===== config.mk =====
export PLATFORM = asap7
export DESIGN_NAME = gate_out_monitor
export DESIGN_NICKNAME = d
export VERILOG_FILES = /design/src/rtl/gate_mon_pkg.sv /design/src/rtl/sync_2ff.sv /design/src/rtl/gate_out_monitor.sv
export SDC_FILE = /design/constraint.sdc
export NUM_CORES = 1
export LEC_CHECK = 0
export ABC_AREA = 1
export CAP_MARGIN = 20
export CORE_MARGIN = 3
export CORE_UTILIZATION = 50
export CORNER = BC
export DETAILED_ROUTE_END_ITERATION = 12
export DONT_BUFFER_PORTS = 1
export HOLD_SLACK_MARGIN = 15.0
export PLACE_DENSITY = 0.68
export SLEW_MARGIN = 10
export SYNTH_ARGS = -nofsm -noshare
export SYNTH_HDL_FRONTEND = slang
export SYNTH_SLANG_ARGS = --single-unit

===== constraint.sdc =====
# times in ps, capacitances in fF
create_clock -name clk -period 250 [get_ports clk]
set_input_delay 25 -clock clk [delete_from_list [all_inputs] [get_ports clk]]
set_output_delay 25 -clock clk [all_outputs]
set_load 1 [all_outputs]

===== src/rtl/gate_mon_pkg.sv =====
// Shared types and default constants for the gate output monitor.
package gate_mon_pkg;

  localparam int STABLE_CYC_DEF = 4;
  localparam int CNT_W_DEF      = 8;
  // Wide enough for the largest legal STABLE_CYC (255).
  localparam int QUAL_W         = 8;

  typedef enum logic [1:0] {
    STABLE_LO = 2'd0,
    QUAL_HI   = 2'd1,
    STABLE_HI = 2'd2,
    QUAL_LO   = 2'd3
  } monState_t;

endpackage


===== src/rtl/sync_2ff.sv =====
// Two-flop synchronizer for one asynchronous bit, reset to 0.
module sync_2ff (
  input  logic clk,
  input  logic rst_n,
  input  logic d,
  output logic q
);

  logic meta;

  always_ff @(posedge clk or negedge rst_n) begin
    if (!rst_n) begin
      meta <= 1'b0;
      q    <= 1'b0;
    end else begin
      meta <= d;
      q    <= meta;
    end
  end

endmodule


===== src/rtl/gate_out_monitor.sv =====
// Debounces a glitchy gate output, counts accepted edges and rejected pulses,
// and offers one buffered edge event. Define GATE_MON_GLITCH_CNT_EN for glitch_cnt.
module gate_out_monitor
  import gate_mon_pkg::*;
#(
  parameter int STABLE_CYC = STABLE_CYC_DEF,
  parameter int CNT_W      = CNT_W_DEF
) (
  input  logic             clk,
  input  logic             rst_n,
  input  logic             y_in,
  input  logic             clr,
  output logic             y_filt,
  output logic [CNT_W-1:0] rise_cnt,
  output logic [CNT_W-1:0] fall_cnt,
  output logic [CNT_W-1:0] glitch_cnt,
  output logic             evt_valid,
  output logic             evt_edge,
  input  logic             evt_ready,
  output logic             evt_ovf
);

  localparam logic [QUAL_W-1:0] QUAL_DONE = QUAL_W'(STABLE_CYC);
  localparam logic [QUAL_W-1:0] QUAL_ONE  = QUAL_W'(1);

  monState_t         state, stateNext;
  logic [QUAL_W-1:0] qualCnt, qualNext, qualInc;
  logic              s;
  logic              accept, glitch, riseEvt, fallEvt;
  logic              handshake, drop;

  function automatic logic [CNT_W-1:0] satInc(input logic [CNT_W-1:0] c, input logic en);
    return (en && (c != '1)) ? c + CNT_W'(1) : c;
  endfunction

  sync_2ff uSync (
    .clk  (clk),
    .rst_n(rst_n),
    .d    (y_in),
    .q    (s)
  );

  assign qualInc = qualCnt + QUAL_ONE;

  // A level is accepted once the run of s at the new level reaches QUAL_DONE;
  // the entry cycle already counts as 1, so QUAL_DONE==1 skips QUAL_x entirely.
  always_comb begin
    stateNext = state;
    qualNext  = qualCnt;
    accept    = 1'b0;
    glitch    = 1'b0;
    case (state)
      STABLE_LO: begin
        if (s) begin
          if (QUAL_DONE == QUAL_ONE) begin
            stateNext = STABLE_HI;
            qualNext  = '0;
            accept    = 1'b1;
          end else begin
            stateNext = QUAL_HI;
            qualNext  = QUAL_ONE;
          end
        end
      end
      STABLE_HI: begin
        if (!s) begin
          if (QUAL_DONE == QUAL_ONE) begin
            stateNext = STABLE_LO;
            qualNext  = '0;
            accept    = 1'b1;
          end else begin
            stateNext = QUAL_LO;
            qualNext  = QUAL_ONE;
          end
        end
      end
      QUAL_HI: begin
        if (s) begin
          if (qualInc == QUAL_DONE) begin
            stateNext = STABLE_HI;
            qualNext  = '0;
            accept    = 1'b1;
          end else begin
            qualNext  = qualInc;
          end
        end else begin
          stateNext = STABLE_LO;
          qualNext  = '0;
          glitch    = 1'b1;
        end
      end
      QUAL_LO: begin
        if (!s) begin
          if (qualInc == QUAL_DONE) begin
            stateNext = STABLE_LO;
            qualNext  = '0;
            accept    = 1'b1;
          end else begin
            qualNext  = qualInc;
          end
        end else begin
          stateNext = STABLE_HI;
          qualNext  = '0;
          glitch    = 1'b1;
        end
      end
      default: begin
        stateNext = STABLE_LO;
        qualNext  = '0;
      end
    endcase
  end

  assign riseEvt = accept & (stateNext == STABLE_HI);
  assign fallEvt = accept & (stateNext == STABLE_LO);

  always_ff @(posedge clk or negedge rst_n) begin
    if (!rst_n) begin
      state   <= STABLE_LO;
      qualCnt <= '0;
      y_filt  <= 1'b0;
    end else begin
      state   <= stateNext;
      qualCnt <= qualNext;
      y_filt  <= y_filt ^ accept;
    end
  end

  // Single-entry event buffer: a consumer taking the old event on the same
  // edge frees the slot, so only an unconsumed buffer causes a drop.
  assign handshake = evt_valid & evt_ready;
  assign drop      = accept & evt_valid & ~evt_ready;

  always_ff @(posedge clk or negedge rst_n) begin
    if (!rst_n) begin
      evt_valid <= 1'b0;
      evt_edge  <= 1'b0;
    end else if (accept && !drop) begin
      evt_valid <= 1'b1;
      evt_edge  <= riseEvt;
    end else if (handshake) begin
      evt_valid <= 1'b0;
    end
  end

  always_ff @(posedge clk or negedge rst_n) begin
    if (!rst_n) begin
      rise_cnt <= '0;
      fall_cnt <= '0;
      evt_ovf  <= 1'b0;
    end else if (clr) begin
      rise_cnt <= '0;
      fall_cnt <= '0;
      evt_ovf  <= 1'b0;
    end else begin
      rise_cnt <= satInc(rise_cnt, riseEvt);
      fall_cnt <= satInc(fall_cnt, fallEvt);
      if (drop) evt_ovf <= 1'b1;
    end
  end

`ifdef GATE_MON_GLITCH_CNT_EN
  always_ff @(posedge clk or negedge rst_n) begin
    if (!rst_n) begin
      glitch_cnt <= '0;
    end else if (clr) begin
      glitch_cnt <= '0;
    end else begin
      glitch_cnt <= satInc(glitch_cnt, glitch);
    end
  end
`else
  logic unusedGlitch;
  assign unusedGlitch = glitch;
  assign glitch_cnt   = '0;
`endif

endmodule


Word level (Yosys, flattened, before mapping)
Index checks and enable logic that the tools add are counted.
{"block": "word_totals", "regBits": 32, "input_bits": 5, "out_inout_bits": 28, "elab_cells": 65}
{"block": "op_classes", "eq_ne": 9, "n_reduce_logical": 11, "bitwise_logic": 7, "n_mux": 25, "addsub": 3}
{"cell": "$mux W8", "n": 9}
{"cell": "$pmux W8 S4", "n": 1}
{"cell": "$add A8 B1 Y8 const B", "n": 3}
{"cell": "$ne A8 B8 Y1 const B", "n": 2}
{"cell": "$mux W2", "n": 6}
{"cell": "$eq A8 B3 Y1 const B", "n": 1}
{"cell": "$pmux W2 S4", "n": 1}
{"cell": "$reduce_bool A2 Y1", "n": 4}
{"cell": "$mux W1", "n": 7}
{"cell": "$eq A2 B2 Y1 const B", "n": 3}
{"cell": "$and A1 B1 Y1", "n": 5}
{"cell": "$logic_not A2 Y1", "n": 2}
{"cell": "$logic_and A1 B1 Y1", "n": 3}
{"cell": "$eq A2 B1 Y1 const B", "n": 1}
{"cell": "$ne A2 B1 Y1 const B", "n": 1}
{"cell": "$ne A2 B2 Y1 const B", "n": 1}
{"cell": "$pmux W1 S2", "n": 1}
{"cell": "$reduce_and A2 Y1", "n": 1}
{"cell": "$logic_not A1 Y1", "n": 1}
{"cell": "$not A1 Y1", "n": 1}
{"cell": "$xor A1 B1 Y1", "n": 1}

Longest topological paths before layout
Gate-level depths: netlist of run 1.
{"block": "depth", "word_depth": 10, "ltp_mapped": 11, "mapped_depth_nobuf": 10}

Hierarchy
Synthesis of run 1 repeated with hierarchy kept, for this count alone.
{"block": "unflattened", "hier_cells": 236, "hier_area_um2": 31.712}
{"module": "gate_out_monitor", "instances": 1, "area_per_inst_um2": 30.764, "cells_each": 231}
{"module": "sync_2ff", "instances": 1, "area_per_inst_um2": 0.948, "cells_each": 5}

Worst setup path before layout of run 1
OpenSTA, ideal clock, no wires.
{"block": "synth_path", "path_kind": "register -> register", "from": "reg qualCnt[1]", "to": "reg rise_cnt[4]", "setup_ps": 15.0, "n_path_buf": 0, "required_ps": 235.0, "arrival_ps": 212.9, "stages_incl_launch_ff": 10, "period_less_slack_ps": 227.9, "setup_slack_ps": 22.1, "path_cell_list": "DFFASRHQNx1 NOR2x2 NAND2x2 OAI21x1 NAND2x2 NAND3x2 NOR3x2 NAND3x1 OAI21x1 NOR2x2"}
{"block": "synth_via", "elab_chain_cells": 9}
{"item": "start, declared", "line": "gate_out_monitor.sv:27", "source": "logic [QUAL_W-1:0] qualCnt, qualNext, qualInc;"}
{"item": "start signal, assigned", "line": "gate_out_monitor.sv:124", "source": "qualCnt <= qualNext;"}
{"item": "$add A8 B1 Y8 (*)", "line": "gate_out_monitor.sv:43", "source": "assign qualInc = qualCnt + QUAL_ONE;"}
{"item": "$eq A8 B3 Y1 (*)", "line": "gate_out_monitor.sv:79, gate_out_monitor.sv:94"}
{"item": "$mux W2, on equally long branches", "line": "gate_out_monitor.sv:94, gate_out_monitor.sv:79"}
{"item": "$mux W2, on equally long branches", "line": "gate_out_monitor.sv:93, gate_out_monitor.sv:78"}
{"item": "$pmux W2 S4", "line": "gate_out_monitor.sv:52", "source": "case (state)"}
{"item": "$eq A2 B2 Y1", "line": "gate_out_monitor.sv:114", "source": "assign riseEvt = accept & (stateNext == STABLE_HI);"}
{"item": "$and A1 B1 Y1 (*)", "line": "gate_out_monitor.sv:114"}
{"item": "$logic_and A1 B1 Y1 (*)", "line": "gate_out_monitor.sv:33", "source": "return (en && (c != '1)) ? c + CNT_W'(1) : c;"}
{"item": "$reduce_bool A2 Y1 (no source line) (*)"}
{"item": "end signal, assigned", "line": "gate_out_monitor.sv:156", "source": "rise_cnt <= satInc(rise_cnt, riseEvt);"}
{"item": "end, declared", "line": "gate_out_monitor.sv:14", "source": "output logic [CNT_W-1:0] rise_cnt,"}
Every way passes the cells marked *; elsewhere a longest branch is shown, timed or not.
A chain may end at the register's enable or synchronous reset.

Worst setup path after layout of run 1
{"block": "layout_path", "from": "reg qualCnt[0]", "to": "reg rise_cnt[7]"}
The elaborated chain is that of the path after synthesis.

==> results_dict.tcl, run 1 <==
set metrics [dict create \
    fillerInstances 342 \
    path_max_fanout 6 \
    finalHoldViolCount 0 \
    grt_pass1_wl_um 943 \
    ys_seq_area_share_pct 37.6 \
    antenna_cells 0 \
    insertion_delay_ps 39 \
    synth_ff_type "DFFASRHQNx1" \
    cpPeakStageDelay_ps 61 \
    synth_comb_area_leader "simple AND/OR/NAND/NOR gates" \
    netlist.area_leader.share_pct 37.6 \
    synth_area_leaders "DFFASRHQNx1 (38%), NOR2x1 (6.2%), OAI21x1 (6.2%)" \
    hp-class "primary input to asynchronous set/reset pin" \
    vdd_drop_max_v 0.00378 \
    post-route-period-util_pct 96.9 \
    fin_skew_ps 4.17 \
    netlist_area_um2 32.2 \
    row_count 28 \
    cpMostUsedCell "NAND2x2" \
    grt_pass1_vias 1903 \
    num_io_pins 33 \
    hold_ws_ps 16.6 \
    yosys.area_share.simple_pct 35.0 \
    crit_chain "NOR2x2 > NAND2x2 > OAI21x1 > NAND2x2 > NAND3x2 > BUFx3 > OR4x1 > AOI21x1 > BUFx2" \
    cp_data_arrival_time_ps 267 \
    cap_violations 0 \
    clockRootBuffer "BUFx2" \
    multi_input_area_um2 16.8 \
    die-area_um2 197 \
    final_cells 351 \
    cp_data_required_time_ps 275 \
    via_per_inst 5.78 \
    ys_ff_latch 32 \
    post-route-util_pct 61.6 \
    rsz0062_at_grt "true" \
    maxSlewViolCount 0 \
    portBuffers 0 \
    netlist_instances 237 \
    drt-total-wl_um 595 \
    core-area_um2 60.4 \
    dp_cells 324 \
    ys_types 30 \
    fp.dieW_um 14.0 \
    cts_max_path_buffers 2 \
    htree_num_levels 2 \
    worst_pin_slew_ps 137 \
    ant_nets 0 \
    endpoint_kind "flip-flop" \
    area_delta_synth_final_pct 15.4 \
    dp_hpwl_um 470 \
    synth_common_cells "INVx1 (44), DFFASRHQNx1 (32), NOR2x1 (23), NAND2x1 (17), OAI21x1 (17)" \
    track_usage_pct 3.75 \
    cts_resized 0 \
    synth_xor_area_share_pct 1.49 \
    finalSetupTns_ps 0 \
    drcViolationCount 0 \
    async_flop_share_pct 100 \
    critical_path_class "flip-flop to flip-flop" \
    status "finished, final reports clean" \
    register_area_um2 12.1 \
    firstDrtPassIters 4 \
    synth_compound_area_share_pct 15.5 \
    clock_sinks 32 \
    grt_max_degree 28 \
    die_h_um 14.0 \
    leakagePower_nw 17.5 \
    drive_gt1_share_pct 24.1 \
    cp_top_family "simple AND/OR/NAND/NOR gates" \
    power.density_nw_per_um2 13300 \
    yosysTopAreaCell "DFFASRHQNx1" \
    drt_iter0_markers 33 \
    ys.warnings.count 1 \
    relSlewSlack_pct 57.1 \
    routedWlPerCell_um 1.70 \
    cts_tree "done" \
    period_needed_ps 242 \
    setup-violations-final 0 \
    synthAdderAreaFrac_pct 0 \
    critPathBufInv 2 \
    yosysMostFrequentCell "INVx1" \
    synth.avg_cell_area_um2 0.136 \
    clk_pin_slew_ps 23 \
    cts_made_buffers 5 \
    place.gp.congestion 0.551 \
    via_count 2030 \
    initial_core_util_pct 53.4 \
    fmax_mhz 4130 \
    overflow 0 \
    nets 299 \
    start_kind "flip-flop" \
    cp_slowest_cell "DFFASRHQNx1" \
]
## sequential cells by signal, indices dropped and copies added (netlist names)
register    flops
fall_cnt        8
state           2
evt_valid       1
evt_ovf         1
qualCnt         8
uSync.meta      1
evt_edge        1
rise_cnt        8
y_filt          1
uSync.q         1
## metrics by stage
stage	power [mW]	cell area (µm²)	worst slack, ps
detailed placement	0.346	35.0	5.27
global placement	0.346	35.0	7.61
global route	0.513	37.2	-0.528
CTS	0.487	36.8	2.87
finish	0.494	37.2	7.83
floorplan	0.336	33.9	22.1
## cells by family after synthesis
family | after synthesis
other | 2
DFF | 32
xor gates and xnor gates | 3
and+or+nand+nor | 96
AOI/OAI and AO/OA | 44
buffers and inverters | 60
## worst register-to-register path: stages, from the launching register on
cell and delay, ps:
DFFASRHQNx1 61, NOR2x2 29, NAND2x2 22, OAI21x1 17, NAND2x2 14, NAND3x2 17, BUFx3 21, OR4x1 25
AOI21x1 9, BUFx2 14
## what timing repair did
| item | 4_1_cts | 5_1_grt |
|---|---|---|
| hold endpoints to repair | 39 | 1 |
| hold buffers | 14 | 1 |
| setup endpoints to repair | 0 | 11 |
| setup buffers | 0 | 4 |
## layer usage
| layer | GRT usage, % | vias to the layer above | routed length, µm |
|---|---|---|---|
| M4 | 2.13 | 20 | 64 |
| M5 | 1.21 | 0 | 25 |
| M7 | 0 | - | 0 |
| M3 | 6.70 | 79 | 266 |
| M2 | 8.32 | 1125 | 238 |
| M1 | - | 806 | - |
| M6 | 0 | 0 | 0 |
## layout by cell type, fill, tap and decap left out, drive strengths merged
| master | count |
|---|---|
| AO32 | 4 |
| NOR2 | 31 |
| NAND3 | 13 |
| OA21 | 2 |
| AND2 | 12 |
| BUF | 33 |
| DFFASRHQN | 32 |
| OAI21 | 17 |
| INV | 47 |
| TIELO | 8 |
| AO22 | 1 |
| NAND2 | 22 |
| TIEHI | 32 |
| OR4 | 4 |
| OR2 | 1 |
| AO21 | 4 |
| XOR2 | 3 |
| AOI21 | 16 |
| NOR3 | 9 |
| AND3 | 4 |
## power by group
group / internal (mW) / switching, mW / leakage [nW]
Combinational: 0.0668 / 0.115 / 13.6
Clock: 0.0649 / 0.0683 / 0.571
Sequential: 0.151 / 0.0273 / 3.32
## path summary, 6_finish.rpt
check                           cells after the start                       to  slack (ps)                    from
worst max-delay path                                9  rise_cnt[7]$_DFFE_PN0P_           8  qualCnt[0]$_DFFE_PN0P_
worst min-delay path                                3   qualCnt[7]$_DFFE_PN0P_          17                   rst_n
worst max register to register                      9  rise_cnt[7]$_DFFE_PN0P_           8  qualCnt[0]$_DFFE_PN0P_
worst min register to register                      1        uSync.q$_DFF_PN0_          31    uSync.meta$_DFF_PN0_
max in group asynchronous                           4  rise_cnt[0]$_DFFE_PN0P_         180                   rst_n
min in group clk                                    4  fall_cnt[6]$_DFFE_PN0P_          18                     clr
## final cells by class
class	instances	share of cell area (%)
Inverter	46	5.57
Clock inverter	1	0.196
Sequential cell	32	32.6
Timing Repair Buffer	26	5.53
Tap cell	56	4.39
Clock buffer	7	1.92
Tie cell	40	4.70
Multi-Input combinational cell	143	45.1
No activity file was read; power rests on OpenSTA's default activity.
==> inputs of run 2 (changes only) <==
--- a/config.mk
+++ b/config.mk
@@ -7,13 +7,16 @@
 export LEC_CHECK = 0
 export ABC_AREA = 1
 export CAP_MARGIN = 20
+export CELL_PAD_IN_SITES_DETAIL_PLACEMENT = 1
+export CELL_PAD_IN_SITES_GLOBAL_PLACEMENT = 1
 export CORE_MARGIN = 3
 export CORE_UTILIZATION = 50
 export CORNER = BC
 export DETAILED_ROUTE_END_ITERATION = 12
 export DONT_BUFFER_PORTS = 1
 export HOLD_SLACK_MARGIN = 15.0
-export PLACE_DENSITY = 0.68
+export PLACE_DENSITY_LB_ADDON = 0.1
+export SETUP_SLACK_MARGIN = 10.0
 export SLEW_MARGIN = 10
 export SYNTH_ARGS = -nofsm -noshare
 export SYNTH_HDL_FRONTEND = slang
==> run 2 against run 1 <==
Net effect: die area is the same; routed wire length up 9.2%; largest cell class unchanged; global-route usage is 0.37 points higher; combinational power increased by 8%.
==> results_dict.tcl, run 2 (synthesis gave the netlist of run 1 again) <==
set metrics [dict create \
    status "finished, final reports clean" \
    place.gp.congestion 0.537 \
    grt_pass1_vias 1986 \
    fin_skew_ps 2.92 \
    die-area_um2 197 \
    most-common-layout-cells "INVx1 (44), DFFASRHQNx1 (32), TIEHIx1 (32), NOR2x1 (23), BUFx3 (22)" \
    via_per_inst 5.70 \
    routedWlPerCell_um 1.80 \
    cp_data_required_time_ps 274 \
    start_kind "flip-flop" \
    track_usage_pct 4.12 \
    drt-total-wl_um 650 \
    dp_cells 328 \
    maxSlewViolCount 0 \
    register_area_um2 12.1 \
    hold_ws_ps 17.2 \
    fillerInstances 474 \
    clockRootBuffer "BUFx2" \
    drt_iter0_markers 20 \
    worst_pin_slew_ps 137 \
    rsz0062_at_grt "true" \
    reg2reg_depth 9 \
    power.density_nw_per_um2 12800 \
    via_count 2058 \
    grt_pass1_wl_um 1040 \
    core-area_um2 60.4 \
    critical_path_class "flip-flop to flip-flop" \
    ant_nets 0 \
    area_delta_synth_final_pct 18.8 \
    final_cells 361 \
    fp.dieW_um 14.0 \
    cp_data_arrival_time_ps 261 \
    path_max_fanout 7 \
    fmax_mhz 4220 \
    cts_made_buffers 5 \
    crit_chain "BUFx3 > BUFx3 > NAND3x2 > NOR3x1 > NAND3x2 > NOR3x2 > NAND2x2 > OAI21x1 > AOI21x1" \
    firstDrtPassIters 2 \
    clock_sinks 32 \
    die_h_um 14.0 \
    overflow 0 \
    portBuffers 0 \
    finalSetupTns_ps 0 \
    cap_violations 0 \
    relSlewSlack_pct 57.3 \
    cpPeakStageDelay_ps 54 \
    reg_top3 "fall_cnt x8, qualCnt x8, rise_cnt x8" \
    antenna_cells 0 \
    finalHoldViolCount 0 \
    leakagePower_nw 19.1 \
    period_needed_ps 237 \
    insertion_delay_ps 37 \
    setup_ws_ps 13.3 \
    drive_gt1_share_pct 27.5 \
    place_ws_ps 11.4 \
    setup-violations-final 0 \
    row_count 28 \
    nets 309 \
    initial_core_util_pct 53.4 \
    final_common_cell "INVx1" \
    cts_max_path_buffers 2 \
    cp_slowest_cell "DFFASRHQNx1" \
    post-route-period-util_pct 94.7 \
    dp_hpwl_um 506 \
    vdd_drop_max_v 0.00354 \
    htree_num_levels 2 \
    clk_pin_slew_ps 21 \
    drcViolationCount 0 \
    hp-class "primary input to flip-flop" \
    cts_tree "done" \
    num_io_pins 33 \
    endpoint_kind "flip-flop" \
    multi_input_area_um2 17.1 \
    whs_path_depth 4 \
    grt_max_degree 33 \
]
## run 2: changes by cell type in the layout (fill, tap and decap cells not counted)
cell / delta
NAND2x1: -1
NAND3x1: -2
BUFx3: +11
NAND2x2: +1
NAND3x2: +2
BUFx2: +1
INVx3: -1
BUFx8: -1
## run 2: layer usage
layer	track usage (%)	up-vias	wire length, µm
M1	-	824	-
M2	9.07	1136	257
M3	7.61	75	301
M4	2.21	23	64
M5	1.21	0	27
M6	0	0	0
M7	0	-	0
## run 2: path summary, 6_finish.rpt
kind,start,to,slack [ps]
max in group asynchronous,rst_n,evt_edge$_DFFE_PN0P_,176
worst max register to register,qualCnt[2]$_DFFE_PN0P_,rise_cnt[1]$_DFFE_PN0P_,13
min in group asynchronous,rst_n,rise_cnt[3]$_DFFE_PN0P_,23
worst max-delay path,qualCnt[2]$_DFFE_PN0P_,rise_cnt[1]$_DFFE_PN0P_,13
worst min register to register,uSync.meta$_DFF_PN0_,uSync.q$_DFF_PN0_,32
worst min-delay path,evt_ready,evt_edge$_DFFE_PN0P_,17
## run 2: final cells by class
class,instances,area share (%)
clock buffer,8,1.79
sequential,32,31.7
timing repair buffer,36,7.69
tap,56,4.26
tie,40,4.57
inverter,46,5.41
multi-input combinational,143,44.6
## run 2: per-stage QoR
step / power, mW / utilization, % / cell area [µm²]
CTS: 0.482 / 61.7 / 37.3
finish: 0.490 / 63.4 / 38.3
floorplan: 0.336 / - / 33.9
global route: 0.510 / 63.4 / 38.3
global placement: 0.351 / 58.4 / 35.3
detailed placement: 0.352 / 58.4 / 35.3
## run 2: repair_timing
item	CTS	global route
hold buffers	14	0
endpoints found under the setup margin	6	10
setup buffers	3	8
endpoints found under the hold margin	39	0
pin swaps	3	8
gates resized for setup	0	3
## run 2: critical path: cells and delay by family, from the launching register on
family / cells / cell delay (ps)
compound gates: 2 / 24
buf+inv: 2 / 38
flops: 1 / 54
simple gates: 5 / 104
## run 2: where the power goes
part,switching [mW],leakage [nW],internal (mW)
Clock,0.0629,0.457,0.0549
Sequential,0.0247,3.32,0.151
Combinational,0.124,15.4,0.0726
Total,0.211,19.1,0.279
==> inputs of run 3 (changes only) <==
==> constraint.sdc (replaced) <==
# times in ps, capacitances in fF
create_clock -name clk -period 305 [get_ports clk]
set_input_delay 30.5 -clock clk [delete_from_list [all_inputs] [get_ports clk]]
set_output_delay 30.5 -clock clk [all_outputs]
set_load 1 [all_outputs]
==> run 3 against run 2 <==
Net effect: cell count down 6.4%; core utilization down 3.8 points; cell area fell by 6.0%; clock skew rose by 0.30 ps; sequential share of layout area grew 2.0 points; sequential power down 18%; via count is 4.1% lower; global-route usage is 0.13 points lower; highest routed layer unchanged.
==> results_dict.tcl, run 3 (synthesis gave the netlist of run 1 again) <==
set metrics [dict create \
    finalSetupTns_ps 0 \
    switching_share_pct 44.0 \
    fp.dieW_um 14.0 \
    initial_core_util_pct 53.4 \
    m4WireLength_um 68 \
    cts_tree "done" \
    drt-total-wl_um 632 \
    wl_m3_um 299 \
    worst_pin_slew_ps 141 \
    antenna_cells 0 \
    postCtsSetupBuffers 0 \
    p_comb_share_pct 36.8 \
    ff2ff_setup_slack_ps 49 \
    crit_path_end "rise_cnt[4]$_DFFE_PN0P_" \
    drt_iter0_markers 34 \
    via_count 1974 \
    hold_buffers 12 \
    path_max_fanout 8 \
    vdd_drop_max_v 0.00278 \
    hp-class "primary input to asynchronous set/reset pin" \
    cts_resized 0 \
    switching_power_mw 0.167 \
    r2r-start "qualCnt[0]$_DFFE_PN0P_" \
    cp_data_arrival_time_ps 280 \
    startpoint "qualCnt[0]$_DFFE_PN0P_" \
    post-route-period-util_pct 84.1 \
    setup-violations-final 0 \
    grt_pass1_vias 1887 \
    fin_skew_ps 3.22 \
    core-area_um2 60.4 \
    cp_data_required_time_ps 328 \
    routedWlPerCell_um 1.87 \
    area_delta_synth_final_pct 11.7 \
    power.internal_mw 0.213 \
    power.share.clock_pct 25.1 \
    clk_pin_slew_ps 21 \
    period_needed_ps 256 \
    critical_path_class "flip-flop to flip-flop" \
    row_count 28 \
    leakagePower_nw 15.9 \
    drcViolationCount 0 \
    relSlewSlack_pct 55.9 \
    nets 286 \
    wl_m2_um 251 \
    final_common_cell "INVx1" \
    ant_nets 0 \
    place.gp.congestion 0.532 \
    num_io_pins 33 \
    cts_max_path_buffers 2 \
    clock_sinks 32 \
    clockRootBuffer "BUFx2" \
    endpoint_kind "flip-flop" \
    grt_pass1_wl_um 997 \
    insertion_delay_ps 37 \
    via_per_inst 5.84 \
    grt_max_degree 33 \
    overflow 0 \
    maxSlewViolCount 0 \
    cap_violations 0 \
    fmax_mhz 3900 \
    reg_top3 "fall_cnt x8, qualCnt x8, rise_cnt x8" \
    finalHoldViolCount 0 \
    die_h_um 14.0 \
    status "finished, final reports clean" \
    portBuffers 0 \
    most-common-layout-cells "INVx1 (44), DFFASRHQNx1 (32), TIEHIx1 (32), NOR2x1 (23), BUFx2 (19)" \
    dp_hpwl_um 505 \
    track_usage_pct 4.00 \
    drive_gt1_share_pct 20.6 \
    reg2reg_depth 8 \
    htree_num_levels 2 \
    cts_made_buffers 5 \
    die-area_um2 197 \
    firstDrtPassIters 4 \
    p_seq_share_pct 38.0 \
    worstReg2RegEnd "rise_cnt[4]$_DFFE_PN0P_" \
    power.density_nw_per_um2 10600 \
    rsz0062_at_grt "false" \
    power_mw 0.380 \
    start_kind "flip-flop" \
]
-- run 3: cell count changes in the layout (fill, tap and decap cells not counted) --
| cell | previous run | this run |
|---|---|---|
| NAND3x1 | 10 | 12 |
| NAND2x2 | 6 | 5 |
| NAND2x1 | 16 | 17 |
| NAND3x2 | 3 | 1 |
| BUFx2 | 21 | 19 |
| BUFx3 | 22 | 1 |
-- run 3: metal layers --
| layer | up-vias | part of all wire [%] | track usage, % |
|---|---|---|---|
| M1 | 781 | - | - |
| M2 | 1113 | 40 | 8.53 |
| M3 | 64 | 47 | 7.58 |
| M4 | 16 | 11 | 2.58 |
| M5 | 0 | 2.1 | 0.777 |
| M6 | 0 | 0 | 0 |
| M7 | - | 0 | 0 |
-- run 3: power groups by stage --
stage	Sequential (mW)	Clock, mW	Combinational (mW)
floorplan	0.141	0	0.134
global placement	0.147	0	0.132
detailed placement	0.148	0	0.134
CTS	0.145	0.0986	0.141
global route	0.145	0.103	0.149
finish	0.145	0.0956	0.140
-- run 3: metrics by stage --
step	util, %	cell area [µm²]	worst slack [ps]	cells	hold slack (ps)
finish	59.6	36.0	48.6	338	16.0
floorplan	-	33.9	77.1	275	13.6
CTS	59.6	36.0	49.9	338	20.4
global route	59.6	36.0	38.0	338	17.2
detailed placement	57.0	34.4	54.6	318	14.9
global placement	57.0	34.4	56.6	318	15.0
-- run 3: how the worst min path moves through the flow --
| stage | start | end | slack (ps) | cells past startpoint |
|---|---|---|---|---|
| 6_report | rst_n | qualCnt[7]$_DFFE_PN0P_ | 16 | 2 |
| 5_1_grt | rst_n | qualCnt[1]$_DFFE_PN0P_ | 17 | 2 |
| 4_1_cts | rst_n | qualCnt[1]$_DFFE_PN0P_ | 20 | 2 |
| 3_5_place_dp | rst_n | qualCnt[1]$_DFFE_PN0P_ | 15 | 0 |
| 3_3_place_gp | rst_n | qualCnt[1]$_DFFE_PN0P_ | 15 | 0 |
| 2_1_floorplan | rst_n | evt_edge$_DFFE_PN0P_ | 14 | 0 |
-- run 3: area by class of cell --
type / count / area (µm²)
multi-input combinational: 143 / 16.8
timing repair buffer: 13 / 0.962
fill: 454 / 24.4
tap: 56 / 1.63
inverter: 46 / 2.07
clock buffer: 8 / 0.685
tie: 40 / 1.75
sequential: 32 / 12.1
-- run 3: critical path: stages, from the launching register on --
cell         delay (ps)
DFFASRHQNx1          64
NOR2x2               30
NAND3x1              23
NOR3x1               20
NAND3x2              31
NOR3x2               25
NAND3x1              22
OAI21x1              13
NOR2x2               10
